===== config.mk =====
export PLATFORM = ihp-sg13g2
export DESIGN_NAME = id_ex_ctrl_reg
export DESIGN_NICKNAME = d
export VERILOG_FILES = /design/src/rtl/id_ex_ctrl_reg.sv
export SDC_FILE = /design/constraint.sdc
export NUM_CORES = 1
export LEC_CHECK = 0
export ABC_AREA = 0
export BUFFER_PORTS_ARGS = -buffer_cell sg13g2_buf_2
export CAP_MARGIN = 20
export CELL_PAD_IN_SITES_DETAIL_PLACEMENT = 1
export CELL_PAD_IN_SITES_GLOBAL_PLACEMENT = 1
export CORE_MARGIN = 22
export CORE_UTILIZATION = 41
export CTS_CLUSTER_DIAMETER = 30
export CTS_CLUSTER_SIZE = 6
export DETAILED_ROUTE_END_ITERATION = 16
export HOLD_SLACK_MARGIN = 0.1
export PLACE_DENSITY = 0.91
export SYNTH_ARGS = -nofsm -noshare
export SYNTH_HDL_FRONTEND = slang
export SYNTH_SLANG_ARGS = --single-unit

===== constraint.sdc =====
create_clock -name clk -period 1.7 [get_ports clk]
set_input_delay 0.085 -clock clk [delete_from_list [all_inputs] [get_ports clk]]
set_output_delay 0.085 -clock clk [all_outputs]
set_load 0.01 [all_outputs]

===== src/rtl/id_ex_ctrl_reg.sv =====
// ID-stage main decoder feeding the ID/EX control pipeline register.
// Handles stall (hold), flush (bubble), sticky illegal-opcode flag and a saturating bubble count.
module id_ex_ctrl_reg #(
    parameter int unsigned CNT_W = 16
) (
    input  logic             clk,
    input  logic             reset,
    input  logic [31:0]      id_instr,
    input  logic             id_valid,
    input  logic             stall,
    input  logic             flush,
    output logic             ex_valid,
    output logic [2:0]       ex_aluop,
    output logic [5:0]       ex_func,
    output logic             ex_regwrite,
    output logic [1:0]       ex_regdst,
    output logic             ex_alusrc,
    output logic [1:0]       ex_extop,
    output logic             ex_memwrite,
    output logic             ex_memtoreg,
    output logic             ex_branch,
    output logic             ex_jump,
    output logic             ex_link,
    output logic [31:0]      ex_instr,
    output logic             illegal,
    output logic [CNT_W-1:0] bubble_cnt
);

    typedef enum logic [5:0] {
        OP_RTYPE = 6'b000000,
        OP_JAL   = 6'b000011,
        OP_BEQ   = 6'b000100,
        OP_ORI   = 6'b001101,
        OP_LUI   = 6'b001111,
        OP_LW    = 6'b100011,
        OP_SW    = 6'b101011
    } opcode_e;

    typedef enum logic [5:0] {
        FN_JR   = 6'b001000,
        FN_ADDU = 6'b100001,
        FN_SUBU = 6'b100011
    } func_e;

    logic       dec_illegal;
    logic [2:0] dec_aluop;
    logic [5:0] dec_func;
    logic       dec_regwrite;
    logic [1:0] dec_regdst;
    logic       dec_alusrc;
    logic [1:0] dec_extop;
    logic       dec_memwrite;
    logic       dec_memtoreg;
    logic       dec_branch;
    logic       dec_jump;
    logic       dec_link;

    always_comb begin
        dec_illegal  = 1'b0;
        dec_aluop    = 3'b111;
        dec_func     = '0;
        dec_regwrite = 1'b0;
        dec_regdst   = 2'b00;
        dec_alusrc   = 1'b0;
        dec_extop    = 2'b00;
        dec_memwrite = 1'b0;
        dec_memtoreg = 1'b0;
        dec_branch   = 1'b0;
        dec_jump     = 1'b0;
        dec_link     = 1'b0;
        case (id_instr[31:26])
            OP_RTYPE: begin
                dec_aluop = 3'b010;
                dec_func  = id_instr[5:0];
                case (id_instr[5:0])
                    FN_ADDU, FN_SUBU: begin
                        dec_regwrite = 1'b1;
                        dec_regdst   = 2'b01;
                    end
                    FN_JR:   dec_jump = 1'b1;
                    // only the all-zero word (nop) is legal with func 000000
                    default: dec_illegal = (id_instr != '0);
                endcase
            end
            OP_ORI, OP_LUI: begin
                dec_aluop    = 3'b011;
                dec_regwrite = 1'b1;
                dec_alusrc   = 1'b1;
                dec_extop    = (id_instr[31:26] == OP_LUI) ? 2'b10 : 2'b00;
            end
            OP_LW: begin
                dec_aluop    = 3'b000;
                dec_regwrite = 1'b1;
                dec_alusrc   = 1'b1;
                dec_extop    = 2'b01;
                dec_memtoreg = 1'b1;
            end
            OP_SW: begin
                dec_aluop    = 3'b000;
                dec_alusrc   = 1'b1;
                dec_extop    = 2'b01;
                dec_memwrite = 1'b1;
            end
            OP_BEQ: begin
                dec_aluop  = 3'b001;
                dec_branch = 1'b1;
                dec_extop  = 2'b01;
            end
            OP_JAL: begin
                dec_aluop    = 3'b111;
                dec_regwrite = 1'b1;
                dec_regdst   = 2'b10;
                dec_jump     = 1'b1;
                dec_link     = 1'b1;
            end
            default: dec_illegal = 1'b1;
        endcase
    end

    logic load_bubble;
    logic take_illegal;

    // an illegal word only counts when it would otherwise have been loaded
    assign take_illegal = !flush && !stall && id_valid && dec_illegal;
    assign load_bubble  = flush || (!stall && (!id_valid || dec_illegal));

    always_ff @(posedge clk) begin
        if (reset || load_bubble) begin
            ex_valid    <= 1'b0;
            ex_aluop    <= 3'b111;
            ex_func     <= '0;
            ex_regwrite <= 1'b0;
            ex_regdst   <= 2'b00;
            ex_alusrc   <= 1'b0;
            ex_extop    <= 2'b00;
            ex_memwrite <= 1'b0;
            ex_memtoreg <= 1'b0;
            ex_branch   <= 1'b0;
            ex_jump     <= 1'b0;
            ex_link     <= 1'b0;
            ex_instr    <= '0;
        end else if (!stall) begin
            ex_valid    <= 1'b1;
            ex_aluop    <= dec_aluop;
            ex_func     <= dec_func;
            ex_regwrite <= dec_regwrite;
            ex_regdst   <= dec_regdst;
            ex_alusrc   <= dec_alusrc;
            ex_extop    <= dec_extop;
            ex_memwrite <= dec_memwrite;
            ex_memtoreg <= dec_memtoreg;
            ex_branch   <= dec_branch;
            ex_jump     <= dec_jump;
            ex_link     <= dec_link;
            ex_instr    <= id_instr;
        end
    end

    always_ff @(posedge clk) begin
        if (reset) begin
            illegal    <= 1'b0;
            bubble_cnt <= '0;
        end else begin
            if (take_illegal)
                illegal <= 1'b1;
            if (load_bubble && (bubble_cnt != '1))
                bubble_cnt <= bubble_cnt + CNT_W'(1);
        end
    end

endmodule


[Word-level counts from Yosys, hierarchy flattened]
Index checks and enable logic that the tools add are counted.
Word-level totals
  bits of input ports: 37
  flip-flop bits (word level): 70
  logic and storage cells: 64
Operators by class
  equal/unequal tests: 10
  add/sub/neg operators: 1
  multiplexer cells: 17
  reductions and logical operators: 21
Operator list (number)
  32-bit nonzero test: 1
  6-bit equality test, second input constant: 4
  6-bit by 4-bit equality test with 1-bit output, second input constant: 3
  16-bit by 1-bit adder with 16-bit output, second input constant: 1
  16-bit != test, second input constant: 1
  3-bit case mux with 4 select lines: 1
  1-bit two-way mux: 9
  2-bit case mux with 2 select lines: 2
  4-bit OR reduction: 2
  6-bit by 2-bit equality test with 1-bit output, second input constant: 1
  6-bit by 3-bit equality test with 1-bit output, second input constant: 1
  6-bit zero test: 1
  6-bit two-way mux: 1
  1-bit case mux with 2 select lines: 3
  2-bit OR reduction: 3
  3-bit OR reduction: 2
  6-bit OR reduction: 1
  1-bit logical AND: 5
  1-bit zero test: 3
  1-bit logical OR: 3
  2-bit two-way mux: 1

[Logic depth before layout (Yosys ltp)]
  depth after elaboration: 8
  mapped depth: 9
  mapped depth without buffers: 6

[Least setup slack after synthesis]
No wires, ideal clock.
  path kind: register to register
  from: register bubble_cnt[1]
  to: register bubble_cnt[8]
  arrival: 1.143 ns
  required time: 1.574 ns
  cell stages (with the launch flop): 9
  slack: 0.431 ns
  cell sequence: dfrbpq_1 -> nand4_1 -> nor2_1 -> a21oi_1 -> o21ai_1 -> buf_1 -> buf_2 -> nand3b_1 -> a21oi_1
On the way
  word-level cells in the longest chain between the ends: 2
  elaborated cells between the ends (all ways): 3
Ends and longest elaborated chain
  from (decl): RTL line 26  | output logic [CNT_W-1:0] bubble_cnt
  from (signal assigned): RTL line 167  | bubble_cnt <= bubble_cnt + CNT_W'(1);
  branches (longest 2 deep; another with 16-bit by 1-bit adder with 16-bit output)
Parallel ways; which one is timed is not known.
A chain may end at the register's enable or synchronous reset.

[Final worst setup path]
  from: input port id_instr[0]
  to: register ex_instr[12]
On the way
  word-level cells in the longest chain between the ends: 8
  elaborated cells between the ends (all ways): 11
Ends and longest elaborated chain
  from (decl): RTL line 8  | input logic [31:0] id_instr,
  6-bit by 4-bit equality test with 1-bit output / 6-bit equality test (equally long branches): RTL line 75  | case (id_instr[5:0])
  3-bit OR reduction (no source line)
  1-bit two-way mux (*): RTL line 75
  1-bit case mux with 2 select lines (*): RTL line 71  | case (id_instr[31:26])
  1-bit logical OR (*): RTL line 125  | assign load_bubble = flush || (!stall && (!id_valid || dec_illegal));
  1-bit logical AND (*): RTL line 125
  1-bit logical OR (*): RTL line 125
  1-bit logical OR (*): RTL line 128  | if (reset || load_bubble) begin
  to (signal assigned): RTL line 155  | ex_instr <= id_instr;
  to (decl): RTL line 24  | output logic [31:0] ex_instr,
Mark *: on every way between the ends. The rest lies on a longest branch, timed or not.

==> out/summary.txt <==
Die area = 27800 um^2
DRT Wirelength = 17000 um
GPL Wtd Cong = 0.546
Filler Cell Count = 1042
P&R area growth vs syn = 42.1%
Worst IR Drop VDD = 5.84 mV
DRC Markers = 0
Power Density = 426 nW/um^2
CTS root buffer = buf_4
Worst setup margin = 144 ps
Num rows = 32
H-tree levels = 4
Post-route ant nets = 0
Vias per cell = 5.63
Crit Path Class = primary input to register
CP Max Fanout = 8
CTS Sinks = 69
Die Span X = 167 um
Pleak = 357 nW
DRT iter0 DRCs = 249
CP max-delay cell = dlygate4sd3_1
Worst-Skew Late Latency = 340 ps
Max-cap violation count = 0
Largest net degree at the start of global routing = 17
Starting density of the core = 0.417
# port buffers = 106
Worst Hold Depth = 6
Yosys cell types = 29
Seq cells post-synth = 69
TAP cells = 0
Crit-path cells = dlygate4sd3_1 > buf_2 > nor3_1 > and4_1 > a221oi_1 > o21ai_1 > nand2_2 > buf_4 > buf_1 > nor2_1
Post-Syn Area = 6170 um^2
Synth warn = 1
Top FF cell, synth = dfrbpq_1
Seq/Total Area, Yosys = 0.548
Die Ht = 167 um
Worst-path clk slew = 30 ps
DP HPWL = 12100 um
Clock Path Buffers = 2
Count leader, synth = dfrbpq_1
CP Data Arrival Time = 1770 ps
Cts bufs inserted = 17
Max-fanout violation count = 1
Worst EP required = 1910 ps
Pre-Repair DR Iteration Count = 4
Avg Synthesized Cell Area = 16.4 um^2
Crit path depth = 10
Worst setup SP type = primary input
Crit path buf inv count = 4
Grt ovf = 0
Min-delay worst type = primary input to register
Max Slew Vio Count = 0
Max Freq = 0.643 GHz
Via count = 3531
Number of global-route vias before repair = 3603
Fraction of layout cells with a size suffix above 1 = 0.211
Setup TNS Final = 0 ps
Final setup viols = 0
Synth Instances = 376
CTS tree = built
Final hold viol count = 0
Max transition margin = 0.873
Part of the cycle the worst path needs = 0.916
Status = finished with violations
Crit end category = register
Failing checks = max-fanout violations
Fin crit period = 1560 ps
Wire per inst = 27.1 um
Gr usage total = 0.0833
Core area = 14800 um^2
Top cells by area, synth = dfrbpq_1 (55%), a21oi_1 (8.5%), nor2_1 (6.8%)
Layout Nets = 655
Commonest cells in the netlist = dfrbpq_1 (69), a21oi_1 (58), nor2_1 (58)
First-pass GRT wire length = 25800 um
Worst path max stage delay = 360 ps
Dpl ws = 161 ps
Initial antenna violation count = 0
Synth area leader = dfrbpq_1
RSZ-0062 raised after global routing = false
Least-Margin Pin Slew = 318 ps
Clock skew = 2.06 ps
Diode count = 0
FF-to-FF path depth = 8
Crit path max-delay family = buffers and inverters
Top cell type's share of synthesized area = 0.548
Io pins = 107
## flip-flops by register name, summed over array words and instances, names as in the netlist
name / flops
ex_alusrc: 1
ex_func: 6
ex_branch: 1
ex_memtoreg: 1
ex_regwrite: 1
illegal: 1
ex_aluop: 3
ex_jump: 1
bubble_cnt: 16
ex_memwrite: 1
ex_regdst: 2
ex_instr: 32
ex_extop: 2
ex_valid: 1
## stage by stage
step / instance area, um^2 / instances / total power [mW] / hold WS, ps / util
floorplan: 6660 / 444 / 2.37 / 200 / -
global placement: 7680 / 559 / 2.46 / 237 / 0.519
detailed placement: 7680 / 559 / 2.47 / 245 / 0.519
CTS: 8710 / 622 / 3.74 / 126 / 0.588
global route: 8760 / 627 / 3.85 / 173 / 0.592
finish: 8760 / 627 / 3.73 / 133 / 0.592
## cells by family (layout without fill, tap and decap cells)
group | count (synthesis) | count (layout) | share of synthesized area
xor gates and xnor gates | 1 | 1 | 0.00235
muxes | 4 | 4 | 0.0118
DFF | 69 | 69 | 0.548
other | 1 | 69 | 0.00118
and+or+nand+nor | 177 | 177 | 0.263
buffers and inverters | 39 | 222 | 0.0444
AOI/OAI and AO/OA | 85 | 85 | 0.129
## layout make-up
class                   count  area, um^2  share of cell area
repair buffers            179        1830               0.209
inverters                  15        81.6             0.00932
tie cells                  69         501              0.0572
clock buffers              17         392              0.0447
flip-flops and latches     69        3380               0.386
clock inverters            11        59.9             0.00683
multi-input cells         267        2520               0.287
## final timing paths
| check | slack [ps] | from | to |
|---|---|---|---|
| worst max-delay path | 140 | id_instr[0] | ex_instr[12] |
| worst min-delay path | 130 | id_instr[29] | ex_jump |
| worst max register to register | 200 | bubble_cnt[1] | bubble_cnt[1] |
| worst min register to register | 300 | ex_func[3] | ex_func[3] |
## power breakdown
group	switching, mW	internal (mW)	total (mW)
clock	0.489	0.729	1.22
sequential	0.0119	2.22	2.23
combinational	0.149	0.133	0.282
total	0.650	3.08	3.73
## what timing repair did
item                                   4_1_cts  5_1_grt
endpoints found under the hold margin       46        0
setup buffers                                0        5
hold buffers                                35        0
setup endpoints to repair                    0       21
resized for setup                            0        1
## per-layer routing
layer | GRT usage | wire length (um) | vias up
Metal1 | - | - | 1778
Metal3 | 0.114 | 6520 | 86
Metal5 | 0 | 2 | -
Metal4 | 0 | 547 | 2
Metal2 | 0.234 | 9940 | 1665
## cell usage in the layout, fill, tap and decap left out, drive strengths merged
cell,instances
or4,6
a22oi,7
nand3b,5
mux2,4
and2,1
nor2b,42
dfrbpq,69
a21oi,58
inv,26
nor4,7
a221oi,2
and3,4
nor2,58
buf,161
or3,8
tiehi,69
or2,2
nand2b,3
o21ai,18
nand3,9
dlygate4sd3,35
nand4,7
nand2,10
and4,2
nor3,13
xnor2,1
## worst register-to-register path: stages (launching register included)
cell and delay [ps]:
dfrbpq_1 240, nand4_1 260, nor2_1 230, a21oi_1 110, o21ai_1 50, buf_2 130
buf_1 170, or3_1 120, a21oi_1 50
No activity file was read; power rests on OpenSTA's default activity.
